--- src/rtl/an_sel_scanner.sv ---
// Anode-scan controller for a 4-digit multiplexed 7-segment display.
// A prescaler tick advances a 2-bit digit select; AN is registered alongside sel.

module an_sel_anode #(
  parameter int IDX        = 0,
  parameter bit ACTIVE_LOW = 1'b1
) (
  input  logic       Clk,
  input  logic [1:0] sel_nxt,
  output logic       an
);
  // sel_nxt already folds in reset, so this bit resets along with sel.
  always_ff @(posedge Clk)
    an <= (sel_nxt == 2'(IDX)) ^ ACTIVE_LOW;
endmodule

module an_sel_scanner #(
  parameter int REFRESH_DIV   = 4,
  parameter bit AN_ACTIVE_LOW = 1'b1
) (
  input  logic       Clk,
  input  logic       Reset,
  output logic [3:0] AN,
  output logic [1:0] sel
);
  localparam int             CW   = (REFRESH_DIV > 1) ? $clog2(REFRESH_DIV) : 1;
  localparam logic [CW-1:0]  LAST = CW'(REFRESH_DIV - 1);

  logic [CW-1:0] cnt;
  logic          tick;
  logic [1:0]    sel_nxt;

  assign tick = (cnt == LAST);

  always_ff @(posedge Clk) begin
    if (Reset || tick) cnt <= '0;
    else               cnt <= cnt + 1'b1;
  end

  always_comb begin
    sel_nxt = sel;
    if (Reset)     sel_nxt = 2'd0;
    else if (tick) sel_nxt = sel + 2'd1;
  end

  always_ff @(posedge Clk)
    sel <= sel_nxt;

  // Each anode bit is decoded from the same next-state as sel, so AN never skews.
  for (genvar i = 0; i < 4; i++) begin : g_an
    an_sel_anode #(.IDX(i), .ACTIVE_LOW(AN_ACTIVE_LOW)) u_an (
      .Clk     (Clk),
      .sel_nxt (sel_nxt),
      .an      (AN[i])
    );
  end
endmodule

--- config.mk ---
export PLATFORM = asap7
export DESIGN_NAME = an_sel_scanner
export DESIGN_NICKNAME = d
export VERILOG_FILES = /design/src/rtl/an_sel_scanner.sv
export SDC_FILE = /design/constraint.sdc
export NUM_CORES = 1
export LEC_CHECK = 0
export ABC_AREA = 1
export BUFFER_PORTS_ARGS = -buffer_cell BUFx2_ASAP7_75t_R
export CAP_MARGIN = 25
export CORE_AREA = 1 1 5.1 5.3
export CORNER = BC
export CTS_BUF_LIST = BUFx8_ASAP7_75t_R
export CTS_CLUSTER_DIAMETER = 10
export DETAILED_ROUTE_END_ITERATION = 8
export DIE_AREA = 0 0 6.1 6.3
export PLACE_DENSITY_LB_ADDON = 0.05
export SLEW_MARGIN = 15
export SYNTH_ARGS = -nofsm -noshare
export SYNTH_HDL_FRONTEND = slang
export SYNTH_HIERARCHICAL = 1
export SYNTH_MINIMUM_KEEP_SIZE = 0
export SYNTH_SLANG_ARGS = --single-unit
--- constraint.sdc ---
# times in ps, capacitances in fF
create_clock -name Clk -period 150 [get_ports Clk]
set_input_delay 7.5 -clock Clk [delete_from_list [all_inputs] [get_ports Clk]]
set_output_delay 7.5 -clock Clk [all_outputs]
set_load 2 [all_outputs]
--- asap7_excerpts/config.mk ---
# Some lines of asap7/config.mk
# The design's config.mk overrides what is set with ?=.
export DONT_USE_CELLS          = *x1p*_ASAP7* *xp*_ASAP7*
export DONT_USE_CELLS          += SDF* ICG*
export MIN_ROUTING_LAYER       ?= M2
export MIN_CLK_ROUTING_LAYER   ?= M4
export MAX_ROUTING_LAYER       ?= M7
--- asap7_excerpts/tech.lef ---
# Some lines of asap7/lef/asap7_tech_1x_201209.lef
LAYER M1
  TYPE ROUTING ;
  DIRECTION VERTICAL ;
  PITCH 0.036 ;
  WIDTH 0.018 ;
END M1
LAYER M2
  TYPE ROUTING ;
  DIRECTION HORIZONTAL ;
  WIDTH 0.018 ;
  PITCH 0.045 0.036 ;
END M2
LAYER M3
  TYPE ROUTING ;
  DIRECTION VERTICAL ;
  PITCH 0.036 ;
  WIDTH 0.018 ;
END M3
LAYER M4
  TYPE ROUTING ;
  DIRECTION HORIZONTAL ;
  PITCH 0.048 ;
  WIDTH 0.024 ;
END M4
LAYER M5
  TYPE ROUTING ;
  DIRECTION VERTICAL ;
  PITCH 0.048 ;
  WIDTH 0.024 ;
END M5
LAYER M6
  TYPE ROUTING ;
  DIRECTION HORIZONTAL ;
  PITCH 0.064 ;
  WIDTH 0.032 ;
END M6
LAYER M7
  TYPE ROUTING ;
  DIRECTION VERTICAL ;
  PITCH 0.064 ;
  WIDTH 0.032 ;
  TYPE ROUTING ;
  DIRECTION VERTICAL ;
END M7
# Some lines of asap7/lef/asap7sc7p5t_28_R_1x_220121a.lef
SITE asap7sc7p5t
  CLASS CORE ;
  SIZE 0.054 BY 0.270 ;
END asap7sc7p5t
--- asap7_excerpts/setRC.tcl ---
# Some lines of asap7/setRC.tcl
# Resistance in kohm and capacitance in fF, per um of wire. Final timing uses extracted values instead.
set_layer_rc -layer M2 -resistance 4.62311E-02 -capacitance 1.84542E-01
set_layer_rc -layer M3 -resistance 3.63251E-02 -capacitance 1.53955E-01
set_layer_rc -layer M4 -resistance 2.03083E-02 -capacitance 1.89434E-01
set_layer_rc -layer M5 -resistance 1.93005E-02 -capacitance 1.71593E-01
set_layer_rc -layer M6 -resistance 1.18619E-02 -capacitance 1.76146E-01
set_layer_rc -layer M7 -resistance 1.25311E-02 -capacitance 1.47030E-01
set_wire_rc -signal -resistance 3.23151E-02 -capacitance 1.73323E-01
set_wire_rc -clock -resistance 5.13971E-02 -capacitance 1.44549E-01
--- asap7_excerpts/cells.lib ---
/* Excerpt of the cell library that the flow read, with its values unchanged. It holds, for a
   selection of cell families, the type with the most instances after synthesis of the first run.
   Some cells of the worst setup path after synthesis of the first run are included. Delay tables
   are given for some arcs of that path. The other tables are samples, cut to their first index
   points. All files have the units and conditions of the first. Everything else is left out. */
/* asap7/lib/NLDM/asap7sc7p5t_AO_RVT_FF_nldm_211120.lib.gz */
library (asap7sc7p5t_AO_RVT_FF_nldm_211120) {
  delay_model : table_lookup;
  capacitive_load_unit (1,ff);
  leakage_power_unit : "1pW";
  time_unit : "1ps";
  voltage_unit : "1V";
  nom_temperature : 0;
  nom_voltage : 0.77;
  operating_conditions (PVT_0P77V_0C) {
    process : 1;
    temperature : 0;
    voltage : 0.77;
  }
  lu_table_template (delay_template_7x7_x1) {
    variable_1 : input_net_transition;
    variable_2 : total_output_net_capacitance;
  }
  cell (AO21x1_ASAP7_75t_R) {
    area : 0.08748;
    pin (Y) {
      direction : output;
      function : "(A1 * A2) + (B)";
      timing () {
        related_pin : "A1";
        timing_sense : positive_unate;
        timing_type : combinational;
        cell_fall (delay_template_7x7_x1) {
          index_1 ("5, 10, 20, 40, 80, 160, 320");
          index_2 ("0.72, 1.44, 2.88, 5.76, 11.52, 23.04, 46.08");
          values ( \
            "14.2571, 16.4411, 20.2241, 27.1479, 40.5492, 67.1766, 120.356", \
            "15.7496, 17.9323, 21.7202, 28.649, 42.0583, 68.6894, 121.87", \
            "18.6259, 20.8265, 24.6215, 31.5558, 44.9752, 71.6158, 124.8", \
            "22.8343, 25.0844, 28.9883, 36.0342, 49.4996, 76.1285, 129.303", \
            "28.8652, 31.261, 35.103, 42.2648, 55.7363, 82.5066, 135.692", \
            "37.7409, 40.306, 44.4185, 51.5643, 65.0574, 91.8543, 145.171", \
            "51.3679, 54.197, 58.655, 65.942, 79.5256, 106.239, 159.547" \
          );
        }
      }
    }
    pin (A1) {
      direction : input;
      capacitance : 0.620008;
    }
    pin (A2) {
      direction : input;
      capacitance : 0.634173;
    }
    pin (B) {
      direction : input;
      capacitance : 0.634463;
    }
  }
}
/* asap7/lib/NLDM/asap7sc7p5t_INVBUF_RVT_FF_nldm_220122.lib.gz */
library (asap7sc7p5t_INVBUF_RVT_FF_nldm_211120) {
  lu_table_template (delay_template_7x7_x1) {
    variable_1 : input_net_transition;
    variable_2 : total_output_net_capacitance;
  }
  cell (INVx1_ASAP7_75t_R) {
    area : 0.04374;
    leakage_power () {
      value : 32.6162;
    }
    pin (Y) {
      direction : output;
      function : "!A";
    }
    pin (A) {
      direction : input;
      capacitance : 0.683716;
    }
  }
  cell (INVx2_ASAP7_75t_R) {
    area : 0.05832;
    pin (Y) {
      direction : output;
      function : "!A";
      timing () {
        related_pin : "A";
        timing_sense : negative_unate;
        timing_type : combinational;
        cell_fall (delay_template_7x7_x1) {
          index_1 ("5, 10, 20, 40, 80, 160, 320");
          index_2 ("1.44, 2.88, 5.76, 11.52, 23.04, 46.08, 92.16");
          values ( \
            "4.47426, 6.20442, 9.5891, 16.3103, 29.6125, 56.3383, 109.688", \
            "5.5889, 7.70026, 11.1566, 17.8942, 31.1912, 57.9566, 111.218", \
            "7.02784, 9.84565, 14.151, 21.0103, 34.3626, 60.9401, 114.352", \
            "8.81972, 12.6278, 18.3764, 26.9845, 40.8532, 67.3162, 120.692", \
            "10.8972, 15.9492, 23.5895, 35.3561, 52.8341, 80.2448, 133.61", \
            "13.0908, 19.7824, 30.0078, 45.5245, 69.041, 104.484, 160.105", \
            "14.6247, 23.7224, 37.5652, 58.4144, 90.0868, 136.842, 207.862" \
          );
        }
      }
    }
    pin (A) {
      direction : input;
      capacitance : 1.32045;
    }
  }
}
/* asap7/lib/NLDM/asap7sc7p5t_SIMPLE_RVT_FF_nldm_211120.lib.gz */
library (asap7sc7p5t_SIMPLE_RVT_FF_nldm_250407) {
  cell (NAND2x2_ASAP7_75t_R) {
    area : 0.1458;
    cell_leakage_power : 146.047;
    leakage_power () {
      value : 146.047;
    }
    pin (Y) {
      direction : output;
      function : "(!A) + (!B)";
    }
    pin (A) {
      direction : input;
      capacitance : 2.09909;
    }
    pin (B) {
      direction : input;
      capacitance : 2.22176;
    }
  }
  cell (XOR2x1_ASAP7_75t_R) {
    area : 0.17496;
    cell_leakage_power : 156.966;
    leakage_power () {
      value : 156.966;
    }
    pin (Y) {
      direction : output;
      function : "(A * !B) + (!A * B)";
    }
    pin (A) {
      direction : input;
      capacitance : 1.70045;
    }
    pin (B) {
      direction : input;
      capacitance : 1.69692;
    }
  }
}
/* asap7/lib/NLDM/asap7sc7p5t_SEQ_RVT_FF_nldm_220123.lib */
library (asap7sc7p5t_SEQ_RVT_FF_nldm_220123) {
  lu_table_template (delay_template_7x7) {
    variable_1 : input_net_transition;
    variable_2 : total_output_net_capacitance;
  }
  power_lut_template (passive_power_template_7x1) {
    variable_1 : input_transition_time;
  }
  cell (DFFHQNx1_ASAP7_75t_R) {
    area : 0.2916;
    leakage_power () {
      value : 150.698;
    }
    pin (QN) {
      direction : output;
      function : "IQN";
      timing () {
        related_pin : "CLK";
        timing_sense : non_unate;
        timing_type : rising_edge;
        cell_rise (delay_template_7x7) {
          index_1 ("5, 10, 20, 40, 80, 160, 320");
          index_2 ("0.72, 1.44, 2.88, 5.76, 11.52, 23.04, 46.08");
          values ( \
            "33.7549, 37.0862, 42.5329, 51.6495, 67.6078, 98.0141, 158.312", \
            "35.3278, 38.6193, 44.0722, 53.2093, 69.1807, 99.5755, 159.863", \
            "37.8917, 41.225, 46.6707, 55.7888, 71.7458, 102.15, 162.447", \
            "41.5975, 44.9369, 50.3807, 59.4977, 75.4545, 105.863, 166.15", \
            "46.4214, 49.7606, 55.2055, 64.3239, 80.2705, 110.691, 170.977", \
            "52.6827, 56.0193, 61.4665, 70.5944, 86.5556, 116.977, 177.287", \
            "60.1412, 63.481, 68.9239, 78.0464, 94.0076, 124.42, 184.711" \
          );
        }
      }
    }
    pin (CLK) {
      direction : input;
      capacitance : 0.52201;
      internal_power () {
        when : "(!D * !QN)";
        fall_power (passive_power_template_7x1) {
          index_1 ("5, 10");
          values ( \
            "0.729938, 0.724046" \
          );
        }
      }
    }
    pin (D) {
      direction : input;
      capacitance : 0.62135;
    }
    ff (IQN,IQNN) {
      clocked_on : "CLK";
      next_state : "!D";
    }
  }
}
## Word level (Yosys, flattened, before mapping)

Index checks and enable logic that the tools add are counted.
W data, S select, Z words.

- Word-level logic and storage cells: 20
- Input bits: 2
- Register bits: 8

- Eq/ne operators: 4
- Reduce and logical (&&, ||, !) cells: 2
- Add/sub/neg operators: 2
- Muxes and demuxes: 2
- Bitwise logic cells: 4

Operators with widths:

| kind | count |
|---|---|
| $eq A2 B2 Y1 const B | 3 |
| $add A2 B1 Y2 const B | 2 |
| $mux W2 | 2 |
| $not A1 Y1 | 4 |
| $eq A2 B1 Y1 const B | 1 |
| $logic_not A2 Y1 | 1 |
| $logic_or A1 B1 Y1 | 1 |

## Longest topological paths before layout

Gate-level depths: netlist of the first run.

- Word-level depth: 5
- Gate-level depth with buffers: 5

## Hierarchy

Netlist of the first run, hierarchy kept.

Modules (own cells, without submodules):

| module | instances | cells an instance | area each (um2) |
|---|---|---|---|
| an_sel_scanner | 1 | 18 | 2.552 |
| an_sel_anode (g_an[1].u_an ...) | 2 | 4 | 0.539 |
| an_sel_anode (g_an[0].u_an) | 1 | 5 | 0.598 |
| an_sel_anode (g_an[3].u_an) | 1 | 3 | 0.481 |

## Worst setup path after synthesis of the first run

No wires, ideal clock.

- Kind: flip-flop to flip-flop
- Start: register cnt[0]
- End: register g_an[0].u_an.an
- Data required time: 134.8 ps
- Period minus slack after synthesis: 133.3 ps
- Arrival time: 118.1 ps
- Path buffers: 0
- Cell stages (with the launch flop): 6
- Library setup time: 15.2 ps
- Setup slack: 16.7 ps
- Cells stage by stage: DFFHQNx1 INVx1 AO21x1 AOI21x1 INVx2 NAND2x2

- Cells in the longest elaborated chain, start to end: 5

RTL lines:

| element | line | source |
|---|---|---|
| start, declared | 29 | `logic [CW-1:0] cnt;` |
| start signal, assigned | 37 | `else cnt <= cnt + 1'b1;` |
| $eq A2 B2 Y1 | 33 | `assign tick = (cnt == LAST);` |
| $mux W2 | 43 | `else if (tick) sel_nxt = sel + 2'd1;` |
| $mux W2 | 42 | `if (Reset) sel_nxt = 2'd0;` |
| named net sel_nxt[1] | 31 | `logic [1:0] sel_nxt;` |
| $logic_not A2 Y1 | 14 | `an <= (sel_nxt == 2'(IDX)) ^ ACTIVE_LOW;` |
| $not A1 Y1 (no line) | -- |  |
| end signal, assigned | 14 |  |
| end, declared | 10 | `output logic an` |

The timed path passes the listed nets, and every way through them passes these cells.
A chain may end at the register's enable or synchronous reset.

## Worst setup path in the final report of the first run

- Start: register cnt[0]
- End: register g_an[1].u_an.an

- Cells in the longest elaborated chain, start to end: 5

RTL lines:

| element | line |
|---|---|
| $eq A2 B2 Y1 | 33 |
| $mux W2 | 43 |
| $mux W2 | 42 |
| named net sel_nxt[1] | 31 |
| $eq A2 B1 Y1 | 14 |
| $not A1 Y1 (no line) | -- |
| end signal, assigned | 14 |
| end, declared | 10 |

The timed path passes the listed nets, and every way through them passes these cells.

## Cells and area after synthesis of the first run, for the excerpt's cell types

Instances and area:

| library cell | count | area of all instances (um2) |
|---|---|---|
| DFFHQNx1 | 8 | 2.333 |
| INVx1 | 8 | 0.350 |
| NAND2x2 | 4 | 0.583 |
| INVx2 | 4 | 0.233 |
| XOR2x1 | 2 | 0.350 |
| AO21x1 | 1 | 0.087 |
| types not in the excerpt (5) | 7 | 0.773 |
| all cells | 34 | 4.709 |

## Cell delays on the worst setup path before layout of the first run

No wires, ideal clock.

- Kind: flip-flop to flip-flop
- Launch clock arrival: 0.0 ps

Arcs:

| library cell | timing arc | transitions | input transition (ps) | output load (fF) | cell delay (ps) |
|---|---|---|---|---|---|
| DFFHQNx1 | CLK to QN | rise to rise | 0.0 | 2.72 | 40.4 |
| INVx1 | A to Y | rise to fall | 25.0 | 2.33 | 13.7 |
| AO21x1 | A1 to Y | fall to fall | 17.0 | 1.24 | 19.4 |
| AOI21x1 | A1 to Y | fall to rise | 9.9 | 7.46 | 25.6 |
| INVx2 | A to Y | rise to fall | 47.8 | 2.22 | 11.4 |
| NAND2x2 | B to Y | fall to rise | 14.7 | 0.62 | 7.6 |

- Arrival time: 118.1 ps
- Data required time: 134.8 ps
- Setup slack: 16.7 ps

==> impl_metrics.prom, run 1 <==
# TYPE chip_impl_metric gauge
chip_impl_metric{name="fin_setup_tns",unit="ps"} 0
chip_impl_metric{name="dieArea",unit="µm²"} 38.43
chip_impl_metric{name="initial_core_util",unit=""} 0.2871
chip_impl_metric{name="cts_clock_pin_slew_for_the_worst_setup_and_hold_paths",unit="ps"} 8
chip_impl_metric{name="finalHoldViolCount",unit=""} 0
chip_impl_info{name="worstHoldStart",value="Reset"} 1
chip_impl_metric{name="first_pass_grt_wire_length",unit="µm"} 106
chip_impl_info{name="ys_dominant_reg_cell",value="DFFHQNx1_ASAP7_75t_R"} 1
chip_impl_metric{name="chipWidth",unit="µm"} 6.100
chip_impl_info{name="outcome",value="completed"} 1
chip_impl_metric{name="synthCells",unit=""} 34
chip_impl_metric{name="p_leak",unit="nW"} 4.107
chip_impl_metric{name="route.detailed.drc",unit=""} 0
chip_impl_metric{name="dr.pass1.iters",unit=""} 1
chip_impl_info{name="critPathCaptureType",value="flop"} 1
chip_impl_metric{name="period_minus_slack",unit="ps"} 136.0
chip_impl_metric{name="core_area",unit="µm²"} 16.40
chip_impl_metric{name="final_cells",unit=""} 75
chip_impl_metric{name="globalRouteOverflowTotal",unit=""} 0
chip_impl_metric{name="cts_max_level",unit=""} 1
chip_impl_info{name="synthTopCellsByCount",value="8 x DFFHQNx1_ASAP7_75t_R, 8 x INVx1_ASAP7_75t_R, 4 x INVx2_ASAP7_75t_R, 4 x NAND2x2_ASAP7_75t_R"} 1
chip_impl_metric{name="number_of_max_slew_violations_in_the_final_report",unit=""} 0
chip_impl_metric{name="layout_utilization",unit=""} 0.4080
chip_impl_metric{name="post-route-period-util",unit=""} 0.9070
chip_impl_metric{name="num_vias",unit=""} 257
chip_impl_metric{name="crit_fanout",unit=""} 5
chip_impl_info{name="yosys-top-cells-area",value="DFFHQNx1_ASAP7_75t_R 50%, NAND2x2_ASAP7_75t_R 12%, INVx1_ASAP7_75t_R 7.4%"} 1
chip_impl_info{name="yosys.area.top_type",value="DFFHQNx1_ASAP7_75t_R"} 1
chip_impl_metric{name="filler_cells_inserted",unit=""} 90
chip_impl_metric{name="dp_hpwl",unit="µm"} 48.50
chip_impl_metric{name="floorplan_row_count",unit=""} 15
chip_impl_metric{name="drt_iter0_drc",unit=""} 0
chip_impl_info{name="cells_along_the_critical_path",value="INVx1, AO21x1, AOI21x1, INVx2, NAND2x2"} 1
chip_impl_metric{name="r2r_slack",unit="ps"} 14
chip_impl_metric{name="cts_repair_resizes",unit=""} 0
chip_impl_info{name="timing.critical_path.slowest_stage_cell",value="DFFHQNx1_ASAP7_75t_R"} 1
chip_impl_metric{name="numPortBuffers",unit=""} 7
chip_impl_metric{name="grt_pass1_vias",unit=""} 289
chip_impl_metric{name="gp_congestion",unit=""} 0.4611
chip_impl_metric{name="area_added_between_synthesis_and_finish",unit="%"} 42.12
chip_impl_metric{name="drive_gt1_frac",unit=""} 0.4889
chip_impl_metric{name="timing.max_cap.violations",unit=""} 0
chip_impl_metric{name="synth_async_sr_flop_share",unit=""} 0
chip_impl_info{name="timing.rr.start",value="cnt[0]"} 1
chip_impl_metric{name="multi_input_area",unit="µm²"} 1.793
chip_impl_metric{name="viasPerCell",unit=""} 3.427
chip_impl_metric{name="syn_nets",unit=""} 36
chip_impl_metric{name="post_synth_num_cell_types",unit=""} 11
chip_impl_metric{name="timing.reg2reg.worst_path_depth",unit=""} 5
chip_impl_metric{name="synthesis.yosys.warnings",unit=""} 36
chip_impl_info{name="worstSetupStartpointType",value="flop"} 1
chip_impl_metric{name="numCtsBuffers",unit=""} 3
chip_impl_metric{name="chipHeight",unit="µm"} 6.300
chip_impl_metric{name="vdd_ir_drop_max",unit="µV"} 6796
chip_impl_metric{name="worst_pin_slew",unit="ps"} 52.02
chip_impl_metric{name="yosysTopAreaCellShare",unit=""} 0.4954
chip_impl_metric{name="globalRouteTotalUtil",unit=""} 0.02541
chip_impl_metric{name="fmax",unit="GHz"} 7.350
chip_impl_metric{name="drt-total-wl",unit="µm"} 58
chip_impl_metric{name="worstPathArrival",unit="ps"} 157
chip_impl_metric{name="regArea",unit="µm²"} 2.333
chip_impl_info{name="clock_tree.root_cell",value="BUFx8_ASAP7_75t_R"} 1
chip_impl_metric{name="worst_path_largest_cell_delay",unit="ps"} 44
chip_impl_info{name="grt_busiest_layer",value="M3"} 1
chip_impl_info{name="criticalPathCategory",value="reg2reg"} 1
chip_impl_metric{name="slew-limit-headroom",unit=""} 0.8374
chip_impl_metric{name="use_m2",unit=""} 0.03807
chip_impl_metric{name="grt_start_max_net_pins",unit=""} 6
chip_impl_metric{name="syn-mean-instance-area",unit="µm²"} 0.1385
chip_impl_metric{name="cts.repair_timing.setup_buffer_count",unit=""} 0
chip_impl_metric{name="numPlacedInstances",unit=""} 71
chip_impl_metric{name="finalSetupViolations",unit=""} 0
chip_impl_metric{name="wire_per_inst",unit="µm"} 0.7733
chip_impl_metric{name="gr-usage-m4",unit=""} 0.02294
chip_impl_info{name="rr_endpoint",value="g_an[1].u_an/an"} 1
chip_impl_metric{name="number_of_nets_in_the_finished_design",unit=""} 49
chip_impl_info{name="tritoncts_clock_tree",value="built"} 1
chip_impl_info{name="holdPathEnd",value="cnt[0]"} 1
chip_impl_metric{name="grt_use_m3",unit=""} 0.03906
chip_impl_metric{name="postCtsHoldBufs",unit=""} 1
chip_impl_metric{name="seq_area_frac_synth",unit=""} 0.4954
chip_impl_info{name="cpLargestDelayFamily",value="compound AO/OA/AOI/OAI gates"} 1
chip_impl_info{name="unrepaired_setup_endpoints_after_global_routing",value="false"} 1
chip_impl_metric{name="synth.cell_area",unit="µm²"} 4.709
chip_impl_metric{name="synth-seq-cells",unit=""} 8
chip_impl_metric{name="cp_data_required_time",unit="ps"} 171
chip_impl_metric{name="insertion_delay",unit="ps"} 31
chip_impl_info{name="hp-class",value="in2reg"} 1
chip_impl_metric{name="cts_sinks",unit=""} 8
chip_impl_metric{name="hold-path-cell-count",unit=""} 3
chip_impl_metric{name="power-per-cell-area",unit="nW/µm²"} 34130
chip_impl_metric{name="detail-route-antenna-nets",unit=""} 0
chip_impl_metric{name="io-pin-count",unit=""} 8
chip_impl_metric{name="worst_clock_skew",unit="ps"} 0.5874
chip_impl_metric{name="n_antenna_cell",unit=""} 0
chip_impl_metric{name="clock_tree.buffer_depth",unit=""} 2
chip_impl_metric{name="worstPathBufferInverterCount",unit=""} 2
[kinds of logic (layout without fill, tap and decap cells)]
family	Yosys count	after routing	synth area share
compound gates	3	3	0.06502
xor+xnor	2	2	0.07430
buf+inv	12	23	0.1238
simple gates	9	9	0.2415
flops	8	8	0.4954
[power breakdown]
| part | internal, mW | leakage (nW) | switching, mW |
|---|---|---|---|
| Combinational | 0.00818 | 2.47 | 0.0106 |
| Clock | 0.0901 | 0.457 | 0.0303 |
| Sequential | 0.0861 | 1.19 | 0.00318 |
| Total | 0.184 | 4.11 | 0.0441 |
[stage by stage]
step | cell area, µm² | hold WS [ps] | power, mW | setup slack [ps]
2_1_floorplan | 4.709 | 3.900 | 0.1046 | 16.65
3_3_place_gp | 6.094 | 23.69 | 0.1090 | 11.76
3_5_place_dp | 6.094 | 24.17 | 0.1094 | 10.80
4_1_cts | 6.692 | 2.478 | 0.2298 | 13.44
5_1_grt | 6.692 | 3.405 | 0.2343 | 9.671
6_report | 6.692 | 2.306 | 0.2284 | 13.95
[registers in the layout (all words and copies together) (netlist names)]
signal	flops
cnt	2
g_an.u_an/an	4
sel	2
[cells in the final DEF, fill, tap and decap left out]
cell type	netlist	routed
NOR2x2_ASAP7_75t_R	2	2
NAND2x1_ASAP7_75t_R	1	1
DFFHQNx1_ASAP7_75t_R	8	8
OA21x2_ASAP7_75t_R	1	1
NAND2x2_ASAP7_75t_R	4	4
BUFx2_ASAP7_75t_R	0	8
NOR2x1_ASAP7_75t_R	2	2
INVx2_ASAP7_75t_R	4	4
XOR2x1_ASAP7_75t_R	2	2
AO21x1_ASAP7_75t_R	1	1
AOI21x1_ASAP7_75t_R	1	1
INVx1_ASAP7_75t_R	8	8
BUFx8_ASAP7_75t_R	0	3
[worst min-delay path, cell delays in order]
cell and delay (ps):
BUFx2_ASAP7_75t_R 10, BUFx2_ASAP7_75t_R 17, NOR2x1_ASAP7_75t_R 9
[worst max-delay path by stage]
stage,depth (start not counted),end,start,slack (ps)
6_report,5,g_an[1].u_an/an,cnt[0],14
5_1_grt,5,g_an[1].u_an/an,cnt[0],10
4_1_cts,5,g_an[1].u_an/an,cnt[0],13
3_5_place_dp,5,g_an[0].u_an/an,cnt[0],11
3_3_place_gp,5,g_an[0].u_an/an,cnt[0],12
2_1_floorplan,5,g_an[0].u_an/an,cnt[0],17
[cell type report]
cell class,count,share of cell area
timing repair buffer,8,0.08715
clock buffer,3,0.07843
multi-input combinational,14,0.2680
inverter,12,0.08715
sequential,8,0.3486
tap,30,0.1307
[routing by layer]
| layer | wire length (µm) | up-vias | share of wire |
|---|---|---|---|
| M1 | - | 112 | - |
| M2 | 18 | 121 | 0.31 |
| M3 | 26 | 13 | 0.45 |
| M4 | 6 | 11 | 0.10 |
| M5 | 7 | 0 | 0.12 |
| M6 | 0 | 0 | 0 |
| M7 | 0 | - | 0 |
No activity file was read; power rests on OpenSTA's default activity.
==> inputs of run 2 (changes only) <==
--- a/config.mk
+++ b/config.mk
@@ -8,5 +8,5 @@
 export ABC_AREA = 1
 export BUFFER_PORTS_ARGS = -buffer_cell BUFx2_ASAP7_75t_R
-export CAP_MARGIN = 25
+export CAP_MARGIN = 20
 export CORE_AREA = 1 1 5.1 5.3
 export CORNER = BC
==> constraint.sdc (replaced) <==
# times in ps, capacitances in fF
create_clock -name Clk -period 150 [get_ports Clk]
set_input_delay 22.5 -clock Clk [delete_from_list [all_inputs] [get_ports Clk]]
set_output_delay 22.5 -clock Clk [all_outputs]
set_load 2 [all_outputs]
==> run 2 against run 1 <==
Compared with the run above: clock-buffer cell count unchanged; clock power about the same; utilization fell by 0.44 points; sequential power hardly changed; non-clock buffer count is 1 lower; largest power group unchanged; critical path type unchanged; worst hold slack better by 3.8 ps; critical endpoint unchanged; wire length is the same; sequential cell count unchanged.
==> impl_metrics.prom, run 2 (synthesis gave the netlist of run 1 again) <==
# TYPE chip_impl_metric gauge
chip_impl_metric{name="final_critical_path_setup_slack",unit="ps"} 13.95
chip_impl_metric{name="worst_hold_slack",unit="ps"} 6.103
chip_impl_metric{name="number_of_max_slew_violations_in_the_final_report",unit=""} 0
chip_impl_metric{name="detail-route-antenna-nets",unit=""} 0
chip_impl_metric{name="dr.pass1.iters",unit=""} 1
chip_impl_info{name="critPathCaptureType",value="flop"} 1
chip_impl_info{name="layout.cells.most_common_list",value="8 x INVx1_ASAP7_75t_R, 8 x DFFHQNx1_ASAP7_75t_R, 7 x BUFx2_ASAP7_75t_R, 4 x INVx2_ASAP7_75t_R, 4 x NAND2x2_ASAP7_75t_R"} 1
chip_impl_info{name="timing.critical_path.slowest_stage_cell",value="DFFHQNx1_ASAP7_75t_R"} 1
chip_impl_metric{name="slew-limit-headroom",unit=""} 0.8374
chip_impl_metric{name="worst_clock_skew",unit="ps"} 0.5403
chip_impl_info{name="layout_top_registers",value="g_an.u_an/an x4, cnt x2, sel x2"} 1
chip_impl_metric{name="filler_cells_inserted",unit=""} 88
chip_impl_metric{name="finalSetupViolations",unit=""} 0
chip_impl_metric{name="viasPerCell",unit=""} 3.432
chip_impl_metric{name="numCtsBuffers",unit=""} 3
chip_impl_metric{name="multi_input_area",unit="µm²"} 1.793
chip_impl_metric{name="globalRouteTotalUtil",unit=""} 0.02522
chip_impl_metric{name="first_pass_grt_wire_length",unit="µm"} 105
chip_impl_metric{name="route.detailed.drc",unit=""} 0
chip_impl_metric{name="drt_iter0_drc",unit=""} 0
chip_impl_info{name="cells_along_the_critical_path",value="INVx1, AO21x1, AOI21x1, INVx2, NAND2x2"} 1
chip_impl_metric{name="numPortBuffers",unit=""} 7
chip_impl_metric{name="worst_pin_slew",unit="ps"} 52.04
chip_impl_metric{name="fin_setup_tns",unit="ps"} 0
chip_impl_metric{name="timing.max_cap.violations",unit=""} 0
chip_impl_metric{name="drive_gt1_frac",unit=""} 0.4773
chip_impl_metric{name="area_added_between_synthesis_and_finish",unit="%"} 40.57
chip_impl_metric{name="crit_fanout",unit=""} 5
chip_impl_info{name="clock_tree.root_cell",value="BUFx8_ASAP7_75t_R"} 1
chip_impl_info{name="unrepaired_setup_endpoints_after_global_routing",value="false"} 1
chip_impl_metric{name="chipHeight",unit="µm"} 6.300
chip_impl_metric{name="num_vias",unit=""} 254
chip_impl_metric{name="drt-total-wl",unit="µm"} 58
chip_impl_metric{name="globalRouteOverflowTotal",unit=""} 0
chip_impl_metric{name="core_area",unit="µm²"} 16.40
chip_impl_metric{name="grt_start_max_net_pins",unit=""} 6
chip_impl_metric{name="worst_path_largest_cell_delay",unit="ps"} 44
chip_impl_metric{name="wire_per_inst",unit="µm"} 0.7838
chip_impl_metric{name="p_leak",unit="nW"} 4.063
chip_impl_metric{name="dp_hpwl",unit="µm"} 48.50
chip_impl_metric{name="postCtsHoldBufs",unit=""} 0
chip_impl_info{name="worstSetupStartpointType",value="flop"} 1
chip_impl_metric{name="vdd_ir_drop_max",unit="µV"} 6761
chip_impl_metric{name="power-per-cell-area",unit="nW/µm²"} 34380
chip_impl_metric{name="r2r_slack",unit="ps"} 14
chip_impl_info{name="tritoncts_clock_tree",value="built"} 1
chip_impl_metric{name="initial_core_util",unit=""} 0.2871
chip_impl_metric{name="cts.repair_timing.setup_buffer_count",unit=""} 0
chip_impl_info{name="criticalPathCategory",value="reg2reg"} 1
chip_impl_metric{name="floorplan_row_count",unit=""} 15
chip_impl_metric{name="grt_pass1_vias",unit=""} 278
chip_impl_metric{name="dieArea",unit="µm²"} 38.43
chip_impl_metric{name="cts_repair_resizes",unit=""} 0
chip_impl_info{name="outcome",value="completed"} 1
chip_impl_metric{name="chipWidth",unit="µm"} 6.100
chip_impl_metric{name="place_worst_setup_slack",unit="ps"} 10.80
chip_impl_metric{name="worstPathBufferInverterCount",unit=""} 2
chip_impl_metric{name="number_of_nets_in_the_finished_design",unit=""} 48
chip_impl_metric{name="number_of_flip_flops_under_the_largest_register_name",unit=""} 4
chip_impl_metric{name="fmax",unit="GHz"} 7.350
chip_impl_metric{name="layout_utilization",unit=""} 0.4036
chip_impl_metric{name="worstPathArrival",unit="ps"} 157
chip_impl_metric{name="n_antenna_cell",unit=""} 0
chip_impl_metric{name="io-pin-count",unit=""} 8
chip_impl_metric{name="cts_clock_pin_slew_for_the_worst_setup_and_hold_paths",unit="ps"} 8
chip_impl_metric{name="cts_sinks",unit=""} 8
chip_impl_metric{name="clock_tree.buffer_depth",unit=""} 2
chip_impl_metric{name="gp_congestion",unit=""} 0.4611
chip_impl_metric{name="period_minus_slack",unit="ps"} 136.1
chip_impl_metric{name="cp_data_required_time",unit="ps"} 171
chip_impl_metric{name="post-route-period-util",unit=""} 0.9070
chip_impl_metric{name="cts_max_level",unit=""} 1
chip_impl_metric{name="insertion_delay",unit="ps"} 31
chip_impl_info{name="cpLargestDelayFamily",value="compound AO/OA/AOI/OAI gates"} 1
chip_impl_info{name="registers.top_by_ff_count",value="g_an.u_an/an"} 1
chip_impl_metric{name="regArea",unit="µm²"} 2.333
chip_impl_info{name="hp-class",value="in2reg"} 1
chip_impl_metric{name="finalHoldViolCount",unit=""} 0
-- run 2: cell types whose count changed in the layout (fill, tap and decap cells not counted) --
cell               before  now
BUFx2_ASAP7_75t_R       8    7
-- run 2: final timing paths --
check | endpoint | startpoint | cells past startpoint
hold / removal | cnt[0] | Reset | 2
setup reg to reg | g_an[1].u_an/an | cnt[0] | 5
setup / recovery | g_an[1].u_an/an | cnt[0] | 5
hold reg to reg | cnt[0] | cnt[0] | 2
-- run 2: per-layer routing --
metal	track usage	wire length (µm)
M2	0.03807	18
M3	0.03987	27
M4	0.02294	6
M5	0.02720	6
M6	0	0
M7	0	0
-- run 2: through the flow --
step	instances	instance area, µm²	power, mW
2_1_floorplan	34	4.709	0.1046
3_3_place_gp	71	6.094	0.1090
3_5_place_dp	71	6.094	0.1094
4_1_cts	74	6.619	0.2292
5_1_grt	74	6.619	0.2336
6_report	74	6.619	0.2276
-- run 2: where the power goes --
group / switching, mW / total [mW] / internal [mW]
Sequential: 0.00318 / 0.0893 / 0.0861
Clock: 0.0300 / 0.120 / 0.0901
Combinational: 0.0104 / 0.0182 / 0.00775
Total: 0.0437 / 0.228 / 0.184
-- run 2: cell type report --
| cell class | instances | share of cell area |
|---|---|---|
| flip-flops and latches | 8 | 0.3524 |
| multi-input cells | 14 | 0.2709 |
| well taps | 30 | 0.1322 |
| inverters | 12 | 0.08811 |
| clock buffers | 3 | 0.07930 |
| repair buffers | 7 | 0.07709 |
==> inputs of run 3 (changes only) <==
MAX_ROUTING_LAYER = M5   (was not set)
==> run 3 against run 2 <==
Compared with the run above: setup slack improved by 1.2 ps; die area unchanged; critical path type unchanged; total power shrank 0.44%; largest power group unchanged.
==> impl_metrics.prom, run 3 (synthesis gave the netlist of run 1 again) <==
# TYPE chip_impl_metric gauge
chip_impl_info{name="outcome",value="completed"} 1
chip_impl_metric{name="crit_fanout",unit=""} 5
chip_impl_metric{name="core_area",unit="µm²"} 16.40
chip_impl_info{name="critPathCaptureType",value="flop"} 1
chip_impl_metric{name="power-per-cell-area",unit="nW/µm²"} 34230
chip_impl_metric{name="drive_gt1_frac",unit=""} 0.4773
chip_impl_info{name="tritoncts_clock_tree",value="built"} 1
chip_impl_info{name="layout_top_registers",value="g_an.u_an/an x4, cnt x2, sel x2"} 1
chip_impl_metric{name="place_worst_setup_slack",unit="ps"} 11.44
chip_impl_metric{name="gp_congestion",unit=""} 0.4778
chip_impl_metric{name="cts_max_level",unit=""} 1
chip_impl_info{name="unrepaired_setup_endpoints_after_global_routing",value="false"} 1
chip_impl_info{name="hp-class",value="in2reg"} 1
chip_impl_metric{name="worst_clock_skew",unit="ps"} 0.5874
chip_impl_metric{name="slew-limit-headroom",unit=""} 0.8373
chip_impl_metric{name="cts.repair_timing.setup_buffer_count",unit=""} 0
chip_impl_metric{name="worst_hold_slack",unit="ps"} 6.525
chip_impl_metric{name="drt_iter0_drc",unit=""} 2
chip_impl_metric{name="initial_core_util",unit=""} 0.2871
chip_impl_metric{name="power.share.clock",unit=""} 0.526
chip_impl_metric{name="chipHeight",unit="µm"} 6.300
chip_impl_metric{name="switching_power",unit="mW"} 0.04267
chip_impl_metric{name="dieArea",unit="µm²"} 38.43
chip_impl_metric{name="cp_data_required_time",unit="ps"} 171
chip_impl_metric{name="cts_clock_pin_slew_for_the_worst_setup_and_hold_paths",unit="ps"} 7
chip_impl_metric{name="viasPerCell",unit=""} 3.351
chip_impl_metric{name="numPortBuffers",unit=""} 7
chip_impl_metric{name="floorplan_row_count",unit=""} 15
chip_impl_metric{name="worst_pin_slew",unit="ps"} 52.07
chip_impl_metric{name="number_of_max_slew_violations_in_the_final_report",unit=""} 0
chip_impl_metric{name="postCtsHoldBufs",unit=""} 0
chip_impl_metric{name="numCtsBuffers",unit=""} 3
chip_impl_metric{name="dr.pass1.iters",unit=""} 2
chip_impl_metric{name="number_of_flip_flops_under_the_largest_register_name",unit=""} 4
chip_impl_info{name="registers.top_by_ff_count",value="g_an.u_an/an"} 1
chip_impl_metric{name="cts_sinks",unit=""} 8
chip_impl_metric{name="sw_frac_of_total",unit=""} 0.1883
chip_impl_metric{name="num_vias",unit=""} 248
chip_impl_metric{name="dp_hpwl",unit="µm"} 47.70
chip_impl_metric{name="first_pass_grt_wire_length",unit="µm"} 99
chip_impl_metric{name="period_minus_slack",unit="ps"} 134.9
chip_impl_metric{name="fin_setup_tns",unit="ps"} 0
chip_impl_metric{name="grt_start_max_net_pins",unit=""} 6
chip_impl_metric{name="final_critical_path_setup_slack",unit="ps"} 15.11
chip_impl_metric{name="finalSetupViolations",unit=""} 0
chip_impl_metric{name="route.detailed.drc",unit=""} 0
chip_impl_metric{name="drt-total-wl",unit="µm"} 57
chip_impl_info{name="worstSetupStartpointType",value="flop"} 1
chip_impl_metric{name="p_leak",unit="nW"} 4.063
chip_impl_metric{name="worstPathArrival",unit="ps"} 156
chip_impl_metric{name="final_cells",unit=""} 74
chip_impl_metric{name="power_report.internal_total",unit="mW"} 0.1839
chip_impl_metric{name="numPlacedInstances",unit=""} 71
chip_impl_metric{name="globalRouteOverflowTotal",unit=""} 0
chip_impl_metric{name="detail-route-antenna-nets",unit=""} 0
chip_impl_metric{name="cts_repair_resizes",unit=""} 0
chip_impl_metric{name="io-pin-count",unit=""} 8
chip_impl_metric{name="timing.max_cap.violations",unit=""} 0
chip_impl_metric{name="post-route-period-util",unit=""} 0.8993
chip_impl_metric{name="power.share.combinational",unit=""} 0.080
chip_impl_metric{name="vdd_ir_drop_max",unit="µV"} 6085
chip_impl_info{name="layout.cells.most_common_list",value="8 x INVx1_ASAP7_75t_R, 8 x DFFHQNx1_ASAP7_75t_R, 7 x BUFx2_ASAP7_75t_R, 4 x INVx2_ASAP7_75t_R, 4 x NAND2x2_ASAP7_75t_R"} 1
chip_impl_metric{name="grt_pass1_vias",unit=""} 266
chip_impl_metric{name="n_antenna_cell",unit=""} 0
chip_impl_metric{name="number_of_nets_in_the_finished_design",unit=""} 48
chip_impl_metric{name="globalRouteTotalUtil",unit=""} 0.02982
chip_impl_info{name="clock_tree.root_cell",value="BUFx8_ASAP7_75t_R"} 1
chip_impl_metric{name="chipWidth",unit="µm"} 6.100
chip_impl_metric{name="finalHoldViolCount",unit=""} 0
chip_impl_metric{name="insertion_delay",unit="ps"} 31
chip_impl_metric{name="sequentialPowerShare",unit=""} 0.394
chip_impl_metric{name="fmax",unit="GHz"} 7.413
chip_impl_metric{name="clock_tree.buffer_depth",unit=""} 2
chip_impl_metric{name="area_added_between_synthesis_and_finish",unit="%"} 40.57
chip_impl_metric{name="wire_per_inst",unit="µm"} 0.7703
chip_impl_info{name="criticalPathCategory",value="reg2reg"} 1
==> run 3: final timing paths <==
check        startpoint               to  slack, ps  depth (start not counted)
min reg2reg      cnt[0]           cnt[0]         50                          2
max reg2reg      cnt[0]  g_an[1].u_an/an         15                          5
max              cnt[0]  g_an[1].u_an/an         15                          5
min               Reset           cnt[0]          7                          2
==> run 3: metrics by stage <==
step	power (mW)	area [µm²]	utilization
after detailed placement	0.1094	6.094	0.3716
after CTS	0.2287	6.619	0.4036
final	0.2266	6.619	0.4036
after floorplan	0.1046	4.709	-
after global routing	0.2323	6.619	0.4036
after global placement	0.1091	6.094	0.3716
==> run 3: final cells by class <==
class	count	area (µm²)
inverter	12	0.5832
multi-input combinational	14	1.793
timing repair buffer	7	0.5103
fill	83	9.783
clock buffer	3	0.5249
sequential	8	2.333
tap	30	0.8748
==> run 3: layer usage <==
| metal | GRT usage | up-vias | routed length [µm] |
|---|---|---|---|
| M7 | - | - | 0 |
| M6 | - | 0 | 0 |
| M5 | 0.01959 | 0 | 5 |
| M4 | 0.01835 | 11 | 4 |
| M3 | 0.04150 | 11 | 27 |
| M2 | 0.03502 | 116 | 19 |
| M1 | - | 110 | - |
==> run 3: worst max-delay path, stage by stage, from the launching register on <==
cell and delay (ps):
DFFHQNx1_ASAP7_75t_R 43, INVx1_ASAP7_75t_R 14, AO21x1_ASAP7_75t_R 20, AOI21x1_ASAP7_75t_R 26, INVx2_ASAP7_75t_R 12, NAND2x2_ASAP7_75t_R 8
==> run 3: power by group through the flow <==
stage	Clock (mW)	Sequential (mW)	Combinational, mW
detailed placement	0	0.0910	0.0184
CTS	0.121	0.0893	0.0184
floorplan	0	0.0908	0.0138
finish	0.119	0.0892	0.0182
global route	0.124	0.0894	0.0190
global placement	0	0.0909	0.0182
